**config.mk**
```make
export PLATFORM = ihp-sg13g2
export DESIGN_NAME = avg_window_ctrl_flat
export DESIGN_NICKNAME = d
export VERILOG_FILES = /design/src/rtl/avg_window_if.sv /design/src/rtl/avg_window_ctrl.sv /design/src/flat_wrapper.sv
export SDC_FILE = /design/constraint.sdc
export NUM_CORES = 1
export LEC_CHECK = 0
export ABC_AREA = 1
export BUFFER_PORTS_ARGS = -buffer_cell sg13g2_buf_2
export CAP_MARGIN = 40
export CORE_ASPECT_RATIO = 0.75
export CORE_MARGIN = 30
export CORE_UTILIZATION = 50
export CTS_CLUSTER_DIAMETER = 30
export DETAILED_ROUTE_END_ITERATION = 16
export GPL_ROUTABILITY_DRIVEN = 0
export PLACE_DENSITY = 0.68
export SLEW_MARGIN = 30
export SYNTH_ARGS = -nofsm -noshare
export SYNTH_HDL_FRONTEND = slang
export SYNTH_SLANG_ARGS = --single-unit
```
**constraint.sdc**
```tcl
create_clock -name clk -period 3.8 [get_ports clk]
set_input_delay 0 -clock clk [delete_from_list [all_inputs] [get_ports clk]]
set_output_delay 0 -clock clk [all_outputs]
set_load 0.05 [all_outputs]
```
**src/rtl/avg_window_if.sv**
```systemverilog
// rtl/avg_window_if.sv - sample-in / average-out handshake and decade counter strobes
interface avg_window_if #(
    parameter int DATA_W = 8
);
    logic              start;
    logic [2:0]        win_sel;
    logic              in_valid;
    logic [DATA_W-1:0] in_data;
    logic              in_ready;
    logic              out_valid;
    logic [DATA_W-1:0] out_data;
    logic              out_ready;
    logic              busy;
    logic              cnt_tick;
    logic              cnt_clr;

    modport master (
        output start, win_sel, in_valid, in_data, out_ready,
        input  in_ready, out_valid, out_data, busy, cnt_tick, cnt_clr
    );

    modport slave (
        input  start, win_sel, in_valid, in_data, out_ready,
        output in_ready, out_valid, out_data, busy, cnt_tick, cnt_clr
    );
endinterface

```
**src/rtl/avg_window_ctrl.sv**
```systemverilog
// rtl/avg_window_ctrl.sv - 10^k-sample window averager with shared serial divide-by-10
// Optional AVG_ROUND_EN: bias sum by half a window before dividing (round half-up).
module avg_window_ctrl #(
    parameter int DATA_W  = 8,
    parameter int MAX_EXP = 4
) (
    input  logic         clk,
    input  logic         rst,
    avg_window_if.slave  bus
);
    localparam int SUM_W = DATA_W + 14;
    localparam int BIT_W = $clog2(SUM_W);

    typedef enum logic [1:0] {IDLE, ACCUM, DIV, OUT} state_t;

    state_t            state, next_state;
    logic [2:0]        exp_q, sel_exp, pass_q;
    logic [SUM_W-1:0]  sum_q, cnt_q, window, bias, shifted, sample_ext;
    logic [3:0]        rem_q, rem_nxt;
    logic [4:0]        trial;
    logic [BIT_W-1:0]  bit_q;
    logic [DATA_W-1:0] out_q;
    logic              tick_q, clr_q, hs, last, ge, bit_last, pass_last, div_done;

    function automatic logic [SUM_W-1:0] pow10(input logic [2:0] e);
        logic [SUM_W-1:0] p;
        p = SUM_W'(1);
        for (int i = 0; i < 7; i++)
            if (i < int'(e)) p = p * SUM_W'(10);
        return p;
    endfunction

    always_comb begin
        if (bus.win_sel == 3'd0)               sel_exp = 3'd1;
        else if (bus.win_sel > 3'(MAX_EXP))    sel_exp = 3'(MAX_EXP);
        else                                   sel_exp = bus.win_sel;
    end

    assign window     = pow10(exp_q);
`ifdef AVG_ROUND_EN
    assign bias       = window >> 1;
`else
    assign bias       = '0;
`endif
    assign sample_ext = SUM_W'(bus.in_data);
    assign hs         = (state == ACCUM) && bus.in_valid;
    assign last       = hs && ((cnt_q + SUM_W'(1)) == window);

    // One restoring step: bring down the dividend MSB, subtract 10 if it fits.
    assign trial      = {rem_q, sum_q[SUM_W-1]};
    assign ge         = trial >= 5'd10;
    assign rem_nxt    = ge ? 4'(trial - 5'd10) : trial[3:0];
    assign shifted    = {sum_q[SUM_W-2:0], ge};
    assign bit_last   = bit_q == BIT_W'(SUM_W - 1);
    assign pass_last  = pass_q == 3'd1;
    assign div_done   = (state == DIV) && bit_last && pass_last;

    always_ff @(posedge clk or posedge rst) begin
        if (rst) state <= IDLE;
        else     state <= next_state;
    end

    always_comb begin
        next_state = state;
        case (state)
            IDLE:    if (bus.start)     next_state = ACCUM;
            ACCUM:   if (last)          next_state = DIV;
            DIV:     if (div_done)      next_state = OUT;
            OUT:     if (bus.out_ready) next_state = IDLE;
            default:                    next_state = IDLE;
        endcase
    end

    always_ff @(posedge clk or posedge rst) begin
        if (rst) begin
            exp_q  <= '0;
            sum_q  <= '0;
            cnt_q  <= '0;
            rem_q  <= '0;
            bit_q  <= '0;
            pass_q <= '0;
            out_q  <= '0;
            tick_q <= 1'b0;
            clr_q  <= 1'b0;
        end else begin
            tick_q <= hs;
            clr_q  <= (state == IDLE) && bus.start;
            case (state)
                IDLE: begin
                    if (bus.start) begin
                        exp_q <= sel_exp;
                        sum_q <= '0;
                        cnt_q <= '0;
                    end
                end
                ACCUM: begin
                    if (hs) begin
                        cnt_q <= cnt_q + SUM_W'(1);
                        if (last) begin
                            sum_q  <= sum_q + sample_ext + bias;
                            rem_q  <= '0;
                            bit_q  <= '0;
                            pass_q <= exp_q;
                        end else begin
                            sum_q  <= sum_q + sample_ext;
                        end
                    end
                end
                DIV: begin
                    // Quotient bits shift in from the LSB, so sum_q ends each pass as the quotient.
                    sum_q <= shifted;
                    if (bit_last) begin
                        rem_q  <= '0;
                        bit_q  <= '0;
                        pass_q <= pass_q - 3'd1;
                        if (pass_last) out_q <= shifted[DATA_W-1:0];
                    end else begin
                        rem_q  <= rem_nxt;
                        bit_q  <= bit_q + BIT_W'(1);
                    end
                end
                default: ;
            endcase
        end
    end

    assign bus.in_ready  = (state == ACCUM);
    assign bus.busy      = (state != IDLE);
    assign bus.out_valid = (state == OUT);
    assign bus.out_data  = out_q;
    assign bus.cnt_tick  = tick_q;
    assign bus.cnt_clr   = clr_q;
endmodule
```
**src/flat_wrapper.sv**
```systemverilog
// flat-port wrapper written by rule: the top's interface ports become plain ports
module avg_window_ctrl_flat 
#(
    parameter int DATA_W  = 8,
    parameter int MAX_EXP = 4
)
  (clk, rst, bus_start, bus_win_sel, bus_in_valid, bus_in_data, bus_out_ready, bus_in_ready, bus_out_valid, bus_out_data, bus_busy, bus_cnt_tick, bus_cnt_clr);
  avg_window_if #(.DATA_W(DATA_W)) bus_i ();
  input  logic clk;
  input  logic rst;
  input wire logic [$bits(bus_i.start)-1:0] bus_start;
  input wire logic [$bits(bus_i.win_sel)-1:0] bus_win_sel;
  input wire logic [$bits(bus_i.in_valid)-1:0] bus_in_valid;
  input wire logic [$bits(bus_i.in_data)-1:0] bus_in_data;
  input wire logic [$bits(bus_i.out_ready)-1:0] bus_out_ready;
  output wire logic [$bits(bus_i.in_ready)-1:0] bus_in_ready;
  output wire logic [$bits(bus_i.out_valid)-1:0] bus_out_valid;
  output wire logic [$bits(bus_i.out_data)-1:0] bus_out_data;
  output wire logic [$bits(bus_i.busy)-1:0] bus_busy;
  output wire logic [$bits(bus_i.cnt_tick)-1:0] bus_cnt_tick;
  output wire logic [$bits(bus_i.cnt_clr)-1:0] bus_cnt_clr;
  assign bus_i.start = bus_start;
  assign bus_i.win_sel = bus_win_sel;
  assign bus_i.in_valid = bus_in_valid;
  assign bus_i.in_data = bus_in_data;
  assign bus_i.out_ready = bus_out_ready;
  assign bus_in_ready = bus_i.in_ready;
  assign bus_out_valid = bus_i.out_valid;
  assign bus_out_data = bus_i.out_data;
  assign bus_busy = bus_i.busy;
  assign bus_cnt_tick = bus_i.cnt_tick;
  assign bus_cnt_clr = bus_i.cnt_clr;
  avg_window_ctrl #(.DATA_W(DATA_W), .MAX_EXP(MAX_EXP)) u_core (.clk(clk), .rst(rst), .bus(bus_i));
endmodule
```
**ihp-sg13g2_excerpts/config.mk**
```make
# Excerpt of ihp-sg13g2/config.mk
# A value set with ?= is a default, which the design's own settings replace.
export DONT_USE_CELLS += \
sg13g2_lgcp_1 \
sg13g2_sighold \
sg13g2_slgcp_1 \
sg13g2_dfrbp_2
export CORE_MARGIN ?= 17.5
export PLACE_DENSITY ?= 0.65
export MIN_ROUTING_LAYER    ?= Metal2
export MAX_ROUTING_LAYER    ?= Metal5
```
**ihp-sg13g2_excerpts/tech.lef**
```lef
# Excerpt of ihp-sg13g2/lef/sg13g2_tech.lef
LAYER Metal1
  TYPE ROUTING ;
  DIRECTION HORIZONTAL ;
  PITCH 0.42 ;
  WIDTH 0.16 ;
END Metal1
LAYER Metal2
  TYPE ROUTING ;
  DIRECTION VERTICAL ;
  PITCH 0.48 ;
  WIDTH 0.20 ;
END Metal2
LAYER Metal3
  TYPE ROUTING ;
  DIRECTION HORIZONTAL ;
  PITCH 0.42 ;
  WIDTH 0.20 ;
END Metal3
LAYER Metal4
  TYPE ROUTING ;
  DIRECTION VERTICAL ;
  PITCH 0.48 ;
  WIDTH 0.20 ;
END Metal4
LAYER Metal5
  TYPE ROUTING ;
  DIRECTION HORIZONTAL ;
  PITCH 0.42 ;
  WIDTH 0.20 ;
END Metal5
# Excerpt of ihp-sg13g2/lef/sg13g2_stdcell.lef
SITE CoreSite
  CLASS CORE ;
  SIZE 0.48 BY 3.78 ;
END CoreSite
```
**ihp-sg13g2_excerpts/setRC.tcl**
```tcl
# Excerpt of ihp-sg13g2/setRC.tcl
# kohm/um and pF/um, for estimates until the routed wires are extracted.
set_layer_rc -layer Metal2 -resistance 2.53519E-03 -capacitance 1.69121E-04
set_layer_rc -layer Metal3 -resistance 1.54329E-03 -capacitance 1.82832E-04
set_layer_rc -layer Metal4 -resistance 6.31424E-04 -capacitance 1.66454E-04
set_layer_rc -layer Metal5 -resistance 6.84051E-04 -capacitance 8.57431E-05
set_wire_rc -signal -resistance 2.07259E-03 -capacitance 1.73072E-04
set_wire_rc -clock -resistance 2.48603E-03 -capacitance 1.44812E-04
```
**ihp-sg13g2_excerpts/cells.lib**
```liberty
/* Excerpt of the cell library that the flow read, with its values unchanged. It holds, for a
   selection of cell families, the type with the most total area after synthesis (run 1). Some cells
   of the worst setup path after layout (run 1) are included. Some of that path's arcs have their
   delay table, with only the index points near the path's slews and loads. Of an arc's conditions,
   only those that set its delay on the path are kept. Further tables are examples, with their first
   few index points only. Everything else is left out. */
/* ihp-sg13g2/lib/sg13g2_stdcell_typ_1p20V_25C.lib */
library (sg13g2_stdcell_typ_1p20V_25C) {
  delay_model : table_lookup;
  capacitive_load_unit (1,pf);
  leakage_power_unit : "1pW";
  time_unit : "1ns";
  voltage_unit : "1V";
  nom_temperature : 25;
  nom_voltage : 1.2;
  operating_conditions (sg13g2_stdcell_typ_1p20V_25C) {
    process : 1;
    temperature : 25;
    voltage : 1.2;
  }
  lu_table_template (TIMING_DELAY_7x7ds1) {
    variable_1 : input_net_transition;
    variable_2 : total_output_net_capacitance;
  }
  power_lut_template (passive_POWER_7x1ds1) {
    variable_1 : input_transition_time;
  }
  cell (sg13g2_buf_1) {
    area : 7.2576;
    pin (X) {
      direction : "output";
      function : "A";
      timing () {
        related_pin : "A";
        timing_sense : positive_unate;
        timing_type : combinational;
        cell_fall (TIMING_DELAY_7x7ds1) {
          index_1 ("0.0966, 0.174, 0.3294");
          index_2 ("0.001, 0.0234");
          values ( \
            "0.0854813, 0.142136", \
            "0.105421, 0.163464", \
            "0.132725, 0.194589" \
          );
        }
      }
    }
    pin (A) {
      direction : "input";
      capacitance : 0.00226339;
    }
  }
  cell (sg13g2_dfrbpq_1) {
    area : 48.9888;
    cell_leakage_power : 510.516;
    pin (Q) {
      direction : "output";
      function : "IQ";
      timing () {
        related_pin : "CLK";
        timing_sense : non_unate;
        timing_type : rising_edge;
        cell_rise (TIMING_DELAY_7x7ds1) {
          index_1 ("0.0186, 0.0966, 0.174");
          index_2 ("0.001, 0.0234, 0.039");
          values ( \
            "0.156312, 0.221556, 0.264872", \
            "0.193883, 0.259702, 0.303134", \
            "0.219552, 0.28525, 0.328671" \
          );
        }
      }
    }
    pin (CLK) {
      direction : "input";
      capacitance : 0.00276968;
      internal_power () {
        rise_power (passive_POWER_7x1ds1) {
          index_1 ("0.0186, 0.0966, 0.174");
          values ( \
            "0.0110468, 0.0106605, 0.0106869" \
          );
        }
      }
    }
    pin (D) {
      direction : "input";
      capacitance : 0.00141962;
    }
    pin (RESET_B) {
      direction : "input";
      capacitance : 0.00508666;
    }
    ff (IQ,IQN) {
      clear : "RESET_B'";
      clocked_on : "CLK";
      next_state : "D";
    }
  }
  cell (sg13g2_nand2_1) {
    area : 7.2576;
    cell_leakage_power : 81.2456;
    pin (Y) {
      direction : "output";
      function : "!(A*B)";
      timing () {
        related_pin : "A";
        timing_sense : negative_unate;
        timing_type : combinational;
        cell_rise (TIMING_DELAY_7x7ds1) {
          index_1 ("0.0186, 0.0966, 0.174");
          index_2 ("0.001, 0.0234");
          values ( \
            "0.022718, 0.0868603", \
            "0.0437056, 0.129513", \
            "0.0541793, 0.163308" \
          );
        }
      }
    }
    pin (A) {
      direction : "input";
      capacitance : 0.00288593;
    }
    pin (B) {
      direction : "input";
      capacitance : 0.00297812;
    }
  }
  cell (sg13g2_nor2_2) {
    area : 10.8864;
    pin (Y) {
      direction : "output";
      function : "!(A+B)";
      timing () {
        related_pin : "B";
        timing_sense : negative_unate;
        timing_type : combinational;
        cell_rise (TIMING_DELAY_7x7ds1) {
          index_1 ("0.174, 0.3294, 0.6408");
          index_2 ("0.001, 0.0234, 0.039");
          values ( \
            "0.062146, 0.161613, 0.212425", \
            "0.0767924, 0.204997, 0.266687", \
            "0.0960221, 0.26652, 0.346924" \
          );
        }
      }
    }
    pin (A) {
      direction : "input";
      capacitance : 0.00580332;
    }
    pin (B) {
      direction : "input";
      capacitance : 0.00560432;
    }
  }
  cell (sg13g2_nor3_2) {
    area : 16.3296;
    pin (Y) {
      direction : "output";
      function : "!(A+B+C)";
      timing () {
        related_pin : "C";
        timing_sense : negative_unate;
        timing_type : combinational;
        cell_rise (TIMING_DELAY_7x7ds1) {
          index_1 ("0.0186, 0.0966, 0.174, 0.3294");
          index_2 ("0.001, 0.0468");
          values ( \
            "0.0462979, 0.253526", \
            "0.0695274, 0.282839", \
            "0.0837911, 0.313448", \
            "0.103388, 0.372808" \
          );
        }
      }
    }
    pin (A) {
      direction : "input";
      capacitance : 0.00575969;
    }
    pin (B) {
      direction : "input";
      capacitance : 0.0057518;
    }
    pin (C) {
      direction : "input";
      capacitance : 0.00557185;
    }
  }
  cell (sg13g2_o21ai_1) {
    area : 9.072;
    cell_leakage_power : 126.64;
    pin (Y) {
      direction : "output";
      function : "!((A1+A2)*B1)";
      timing () {
        related_pin : "B1";
        timing_sense : negative_unate;
        timing_type : combinational;
        when : "(!A1 * A2)";
        cell_fall (TIMING_DELAY_7x7ds1) {
          index_1 ("0.0186, 0.0966");
          index_2 ("0.001, 0.0234");
          values ( \
            "0.0305325, 0.125421", \
            "0.0513187, 0.164905" \
          );
        }
      }
    }
    pin (A1) {
      direction : "input";
      capacitance : 0.00337155;
    }
    pin (A2) {
      direction : "input";
      capacitance : 0.0033406;
    }
    pin (B1) {
      direction : "input";
      capacitance : 0.00320963;
    }
  }
}
```
; The excerpt's cells in the synthesized netlist (run 1)
[synth_cell_usage]
columns = lib_cell, n, area_um2
row1 = dfrbpq_1, 71, 3478.2
row2 = nand2_1, 136, 987.0
row3 = o21ai_1, 50, 453.6
row4 = buf_1, 15, 108.9
row5 = nor3_2, 5, 81.6
row6 = nor2_2, 2, 21.8
row7 = other types (20), 284, 2512.1
row8 = all cells, 563, 7643.2

; Slew, load and delay along the final worst setup path (run 1)
; With extracted wires. A load is pins plus wire; the timer also models wire resistance, so a delay can differ from the table's value at that load.
[layout_path_start]
kind = register -> register
launch_clk_at_ns = 0.2869
[layout_arcs]
columns = lib_cell, pins, edge_in_out, input_wire_delay_ns, input_slew_ns, load_pF, arc_delay_ns, out_arrival_ns
row1 = dfrbpq_1, CLK to Q, rise to rise, 0.0000, 0.0262, 0.0219, 0.2208, 0.5077
row2 = nand3_1, A to Y, rise to fall, 0.0003, 0.0961, 0.0154, 0.1643, 0.6723
row3 = nor3_2, C to Y, fall to rise, 0.0001, 0.1525, 0.0141, 0.1442, 0.8166
row4 = nand4_1, A to Y, rise to fall, 0.0002, 0.1350, 0.0191, 0.2488, 1.0656
row5 = nor3_2, C to Y, fall to rise, 0.0003, 0.2439, 0.0184, 0.1867, 1.2525
row6 = nand4_1, A to Y, rise to fall, 0.0004, 0.1716, 0.0124, 0.2035, 1.4564
row7 = nor3_2, C to Y, fall to rise, 0.0000, 0.1864, 0.0205, 0.1844, 1.6409
row8 = nand4_1, A to Y, rise to fall, 0.0004, 0.1754, 0.0142, 0.2202, 1.8615
row9 = nor2_2, B to Y, fall to rise, 0.0002, 0.1993, 0.0081, 0.0977, 1.9594
row10 = nand3_1, A to Y, rise to fall, 0.0000, 0.0784, 0.0130, 0.1412, 2.1006
row11 = nand2_1, A to Y, fall to rise, 0.0000, 0.1321, 0.0093, 0.0842, 2.1848
row12 = nand2_2, A to Y, rise to fall, 0.0001, 0.0661, 0.0106, 0.0643, 2.2493
row13 = nor2b_2, A to Y, fall to rise, 0.0001, 0.0498, 0.0066, 0.0562, 2.3056
row14 = nand3_1, C to Y, rise to fall, 0.0001, 0.0492, 0.0059, 0.0975, 2.4032
row15 = nand2_2, A to Y, fall to rise, 0.0000, 0.0741, 0.0329, 0.0915, 2.4947
row16 = nand2_2, A to Y, rise to fall, 0.0004, 0.1053, 0.0259, 0.1171, 2.6123
row17 = buf_1, A to X, fall to fall, 0.0002, 0.0987, 0.0220, 0.1391, 2.7515
row18 = nand2_1, A to Y, fall to rise, 0.0001, 0.0770, 0.0060, 0.0563, 2.8080
row19 = o21ai_1, B1 to Y, rise to fall, 0.0001, 0.0474, 0.0016, 0.0410, 2.8490
[layout_capture]
arrival_time_ns = 2.8490
required_ns = 3.9731
setup_slack_ns = 1.1241

==> reports/metrics.yaml, run 1 <==
global_route:
  first_global_vias: 3927
  grt_use_total: 0.0560
  antenna_found_initial: 0
  grt_max_degree: 17
  gr-total-overflow: 0
  grt_pass1_wl_um: 22900
critical_path:
  critPathCaptureType: "flop"
  cp_max_fo: 7
  cpMaxStageDelayCell: "nand4_1"
  reg2reg_from: "u_core.cnt_q[0]$_DFFE_PP0P_"
  cp_top_family: "simple AND/OR/NAND/NOR gates"
  r2r_end: "u_core.rem_q[0]$_DFFE_PP0P_"
  cp.required_ns: 3.97
  rrSetupSlack_ns: 1.12
  crit_arrival_ns: 2.85
  critical_path_buf_inv_count: 1
  setup.worst_path.class: "reg2reg"
  reg2reg_depth: 18
  crit_chain: "nand3_1 > nor3_2 > nand4_1 > nor3_2 > nand4_1 > nor3_2 > nand4_1 > nor2_2 > nand3_1 > nand2_1 > nand2_2 > nor2b_2 > nand3_1 > nand2_2 > nand2_2 > buf_1 > nand2_1 > o21ai_1"
  cpPeakStageDelay_ns: 0.25
  start_kind: "flop"
sta:
  setup_tns_ns: 0
  drv_fanout: 1
  hold_viol: 0
  worst_pin_slew_ns: 0.440
  whs_ns: 0.0158
  rsz0062_at_grt: "no"
  setup_viol: 0
  timing.final.ws_setup_ns: 1.12
  period_needed_ns: 2.68
  max_slew_margin: 0.824
  max_freq_mhz: 374
  final-max-slew-violation-count: 0
  fin_crit_sh: 0.704
  skew_ns: 0.00464
status:
  violations: "fanout limit"
  status: "finished with violations"
route:
  metal4_length_um: 383
  drcViolationCount: 0
  routed-via-count: 3933
  drt_iter0_markers: 241
  drt-total-wl_um: 13900
  first_pass_iters: 4
  wl_metal3_um: 6380
  avgViaCountPerCell: 6.16
  wl_metal2_um: 7180
  post_drt_wl_per_cell_um: 21.9
  ant_nets: 0
clock_tree:
  clock_latency_ns: 0.29
  cts_buffer_depth: 2
  clk_pin_slew_worst_paths_ns: 0.03
  cts_tree: "done"
  clock-sinks: 71
  h-tree-depth: 4
  cts_buffers: 17
  cts_resized: 0
  clockRootBuffer: "buf_8"
worst_hold_path:
  min-delay-start: "bus_in_data[0]"
  holdPathEnd: "u_core.sum_q[1]$_DFFE_PP0P_"
  hold_path_class: "in2reg"
  holdPathStages: 5
final_layout:
  final_common_cell: "nand2_1"
  syn2layout_area_growth_pct: 16.5
  finalCoreUtilization: 0.592
  layout_common_cells: "136 x nand2_1, 76 x inv_1, 71 x dfrbpq_1, 50 x o21ai_1, 43 x a21oi_1"
  fin_nets: 647
  drive_above_1_share: 0.102
  diodes: 0
synthesis:
  synth_warnings: 1
  syn_nets: 579
  ys_seq_area_frac: 0.455
  ys_top_cells_by_area: "dfrbpq_1 46%, nand2_1 13%, o21ai_1 5.9%"
  avgSynthCellArea_um2: 13.6
  synth_top_area_cell: "dfrbpq_1"
  ys_ff_latch: 71
  ys_types: 26
  synth_cells: 563
  synth_top_area_share: 0.455
  syn-cell-area_um2: 7640
pwr:
  p_leak_nw: 438
  power.density_nw_per_um2: 366
  ir_worst_vdd_mv: 4.17
floorplanning:
  die_w_um: 203
  row_count: 28
  ioPinCount: 29
  initial_core_util: 0.508
  taps: 0
  core_um2: 15000
  dieArea_um2: 33900
  fp.dieH_um: 167
placed_design:
  dpl.hpwl_um: 10600
  portBuffers: 28
  pre_cts_ws_ns: 1.15
job:
  maxCapViolCount: 0
[cell type report]
cell class / instances / area (um2)
inverters: 72 / 401
clock buffers: 17 / 749
repair buffers: 66 / 602
clock inverters: 9 / 49.0
fillers: 799 / 6130
flip-flops and latches: 71 / 3480
multi-input cells: 403 / 3630
[cells in the mapped netlist, drive strengths merged]
| cell | instances |
|---|---|
| nand4 | 13 |
| o21ai | 50 |
| a21oi | 43 |
| a21o | 1 |
| nand2b | 12 |
| inv | 72 |
| buf | 17 |
| dfrbpq | 71 |
| nand3 | 34 |
| nand3b | 1 |
| xor2 | 5 |
| nor4 | 3 |
| nor3 | 9 |
| and2 | 1 |
| nor2b | 9 |
| xnor2 | 21 |
| a22oi | 23 |
| nor2 | 36 |
| nand2 | 142 |
[worst max-delay path by stage]
stage,start,depth (start not counted),slack [ns],to
2_1_floorplan,u_core.cnt_q[0]$_DFFE_PP0P_,18,1.66,u_core.bit_q[0]$_DFFE_PP0P_
3_3_place_gp,u_core.cnt_q[0]$_DFFE_PP0P_,18,1.23,u_core.rem_q[1]$_DFFE_PP0P_
3_5_place_dp,u_core.cnt_q[0]$_DFFE_PP0P_,18,1.15,u_core.rem_q[1]$_DFFE_PP0P_
4_1_cts,u_core.state[0]$_DFFE_PP0P_,22,1.13,u_core.rem_q[0]$_DFFE_PP0P_
5_1_grt,u_core.cnt_q[0]$_DFFE_PP0P_,19,0.82,u_core.rem_q[0]$_DFFE_PP0P_
6_report,u_core.cnt_q[0]$_DFFE_PP0P_,18,1.12,u_core.rem_q[0]$_DFFE_PP0P_
[through the flow]
step | std cells | power [W] | instance area, um2
finish | 638 | 0.00326 | 8910
floorplan | 563 | 0.00213 | 7640
detailed placement | 604 | 0.00235 | 7980
global placement | 604 | 0.00233 | 7980
CTS | 638 | 0.00327 | 8910
global route | 638 | 0.00344 | 8910
[sequential cells by signal, summed over array words and instances (netlist names)]
| register | count |
|---|---|
| u_core.bus.cnt_tick | 1 |
| u_core.bus.out_data | 8 |
| u_core.exp_q | 3 |
| u_core.sum_q | 22 |
| u_core.bus.cnt_clr | 1 |
| u_core.cnt_q | 22 |
| u_core.bit_q | 5 |
| u_core.state | 2 |
| u_core.rem_q | 4 |
| u_core.pass_q | 3 |
[kinds of logic (layout without fill, tap and decap cells)]
group,count (synthesis),after routing,synth area share
XOR/XNOR,26,26,0.0494
AND/OR/NAND/NOR,260,260,0.280
buffers and inverters,89,164,0.0705
flip-flops,71,71,0.455
AO/OA/AOI/OAI,117,117,0.145
[worst min-delay path, delay by kind of cell]
family	cells	cell delay, ns
AND/OR/NAND/NOR	3	0.15
buffers and inverters	1	0.06
AO/OA/AOI/OAI	1	0.05
[power by group]
part | internal (W) | switching (W)
Clock | 0.000636 | 0.000259
Sequential | 0.00133 | 0.000120
Combinational | 0.000320 | 0.000596
[repair_timing]
action,CTS,global route
setup buffers,0,0
hold buffers,8,0
endpoints found under the setup margin,0,0
hold endpoints to repair,7,0
[metal layers]
layer | GRT usage | part of all wire | vias to the layer above
Metal5 | 0 | 0 | -
Metal4 | 0.000514 | 0.027 | 0
Metal3 | 0.0958 | 0.46 | 94
Metal2 | 0.131 | 0.51 | 1788
Metal1 | - | - | 2051
Note: power is estimated with default switching activity, not from simulation.
==> run 2: changes to the inputs <==
==> constraint.sdc (replaced) <==
create_clock -name clk -period 2.75 [get_ports clk]
set_input_delay 0 -clock clk [delete_from_list [all_inputs] [get_ports clk]]
set_output_delay 0 -clock clk [all_outputs]
set_load 0.05 [all_outputs]
==> run 2 against run 1 <==
  * The flow still finishes with violations (fanout limit)
  * Via count decreased by 2.5%
  * Sequential power increased by 38%
  * Die area unchanged
  * Global-route usage is essentially flat
  * Final area grew 0.69%
  * Largest cell class unchanged
==> reports/metrics.yaml, run 2 (same netlist as run 1, synthesis figures left out) <==
route:
  ant_nets: 0
  routed-via-count: 3835
  drcViolationCount: 0
  post_drt_wl_per_cell_um: 21.3
  avgViaCountPerCell: 5.94
  drt-total-wl_um: 13800
  drt_iter0_markers: 203
  first_pass_iters: 4
global_route:
  first_global_vias: 3818
  grt_use_total: 0.0561
  antenna_found_initial: 0
  grt_max_degree: 17
  grt_pass1_wl_um: 22600
  gr-total-overflow: 0
critical_path:
  path_depth: 20
  rrSetupSlack_ns: 0.23
  crit_arrival_ns: 2.69
  setup.worst_path.class: "reg2reg"
  cpPeakStageDelay_ns: 0.22
  cpMaxStageDelayCell: "dfrbpq_1"
  r2r_end: "u_core.rem_q[0]$_DFFE_PP0P_"
  critPathCaptureType: "flop"
  start_kind: "flop"
  critical_path_buf_inv_count: 3
  reg2reg_depth: 20
  reg2reg_from: "u_core.cnt_q[0]$_DFFE_PP0P_"
  cp_max_fo: 7
  cp.required_ns: 2.93
  cp_top_family: "simple AND/OR/NAND/NOR gates"
  crit_chain: "nand3_1 > nor3_2 > nand4_1 > buf_2 > nor3_2 > nand4_1 > buf_2 > nor3_2 > nand4_1 > nor2_2 > nand3_1 > nand2_1 > nand2_2 > nor2b_2 > nand3_1 > nand2_2 > nand2_2 > buf_1 > nand2_1 > o21ai_1"
placed_design:
  dpl_cell_area_um2: 7990
  portBuffers: 28
  pre_cts_ws_ns: 0.163
  dpl.hpwl_um: 10600
sta:
  timing.final.ws_setup_ns: 0.234
  fin_crit_sh: 0.915
  max_freq_mhz: 397
  final-max-slew-violation-count: 0
  period_needed_ns: 2.52
  hold_viol: 0
  setup_viol: 0
  skew_ns: 0.0136
  drv_fanout: 1
  max_slew_margin: 0.882
  worst_pin_slew_ns: 0.297
clock_tree:
  clock-sinks: 71
  clockRootBuffer: "buf_8"
  clk_pin_slew_worst_paths_ns: 0.03
  cts_buffer_depth: 2
  cts_tree: "done"
  cts_buffers: 17
  h-tree-depth: 4
  cts_resized: 0
  clock_latency_ns: 0.30
final_layout:
  final_common_cell: "nand2_1"
  design_area_um2: 8970
  syn2layout_area_growth_pct: 17.3
  drive_above_1_share: 0.104
  diodes: 0
  layout_common_cells: "136 x nand2_1, 76 x inv_1, 71 x dfrbpq_1, 50 x o21ai_1, 43 x a21oi_1"
  fin_nets: 655
  fill_cells: 797
floorplanning:
  fp.dieH_um: 167
  taps: 0
  row_count: 28
  die_w_um: 203
  dieArea_um2: 33900
  initial_core_util: 0.508
  core_um2: 15000
  ioPinCount: 29
pwr:
  p_int_w: 0.00316
  share_seq_of_total_power: 0.445
  switching_power_w: 0.00134
  clock_power_share: 0.276
  power.density_nw_per_um2: 501
  p_leak_nw: 436
  comb_power_share: 0.279
  ir_worst_vdd_mv: 5.68
  p_sw_frac: 0.298
status:
  status: "finished with violations"
  violations: "fanout limit"
job:
  maxCapViolCount: 0
worst_hold_path:
  hold_path_class: "in2async"
## run 2: cell count changes in the layout (fill, tap and decap cells not counted)
cell   delta
buf_1     +6
buf_2     +2
## run 2: final cells by class
type | instances | area, um2 | share of cell area
multi-input combinational | 403 | 3630 | 0.404
sequential | 71 | 3480 | 0.388
inverter | 72 | 401 | 0.0447
clock buffer | 17 | 749 | 0.0836
timing repair buffer | 74 | 664 | 0.0740
clock inverter | 9 | 49.0 | 0.00546
## run 2: worst max path at each step
stage | from | endpoint
finish | u_core.cnt_q[0]$_DFFE_PP0P_ | u_core.rem_q[0]$_DFFE_PP0P_
global route | u_core.cnt_q[0]$_DFFE_PP0P_ | u_core.rem_q[2]$_DFFE_PP0P_
global placement | u_core.cnt_q[0]$_DFFE_PP0P_ | u_core.rem_q[1]$_DFFE_PP0P_
CTS | u_core.cnt_q[0]$_DFFE_PP0P_ | u_core.rem_q[0]$_DFFE_PP0P_
detailed placement | u_core.cnt_q[0]$_DFFE_PP0P_ | u_core.rem_q[0]$_DFFE_PP0P_
floorplan | u_core.cnt_q[0]$_DFFE_PP0P_ | u_core.bit_q[0]$_DFFE_PP0P_
## run 2: what timing repair did
item                       in CTS  in global routing
hold buffers                    8                  0
setup buffers                   0                  7
hold endpoints to repair        6                  0
setup endpoints to repair       0                 13
## run 2: through the flow
step / power (W) / TNS [ns] / utilization / instances / hold WS [ns]
after CTS: 0.00451 / 0 / 0.593 / 639 / 0.0222
after detailed placement: 0.00324 / 0 / 0.531 / 605 / 0.156
after global routing: 0.00474 / -0.0130 / 0.596 / 646 / 0.0338
final: 0.00450 / 0 / 0.596 / 646 / 0.0339
after floorplan: 0.00294 / 0 / - / 563 / 0.0815
after global placement: 0.00321 / 0 / 0.531 / 605 / 0.155
## run 2: worst reg2reg max path, stage delays in order, from the launching register on
cell and delay, ns:
dfrbpq_1 0.22, nand3_1 0.16, nor3_2 0.14, nand4_1 0.13, buf_2 0.11, nor3_2 0.12
nand4_1 0.13, buf_2 0.11, nor3_2 0.13, nand4_1 0.21, nor2_2 0.09, nand3_1 0.13
nand2_1 0.07, nand2_2 0.06, nor2b_2 0.05, nand3_1 0.10, nand2_2 0.09, nand2_2 0.11
buf_1 0.13, nand2_1 0.05, o21ai_1 0.05
## run 2: power groups by stage
stage	combinational [W]	sequential [W]	clock [W]
floorplan	0.000963	0.00198	0
global placement	0.00121	0.00200	0
detailed placement	0.00123	0.00201	0
CTS	0.00125	0.00200	0.00126
global route	0.00141	0.00202	0.00131
finish	0.00126	0.00200	0.00124
## run 2: routing by layer
metal   wire length [um]  global-route usage  vias up
Metal1                 -                   -     2057
Metal2              7200               0.137     1688
Metal3              6230              0.0921       86
Metal4               320                   0        4
Metal5                15                   0        -
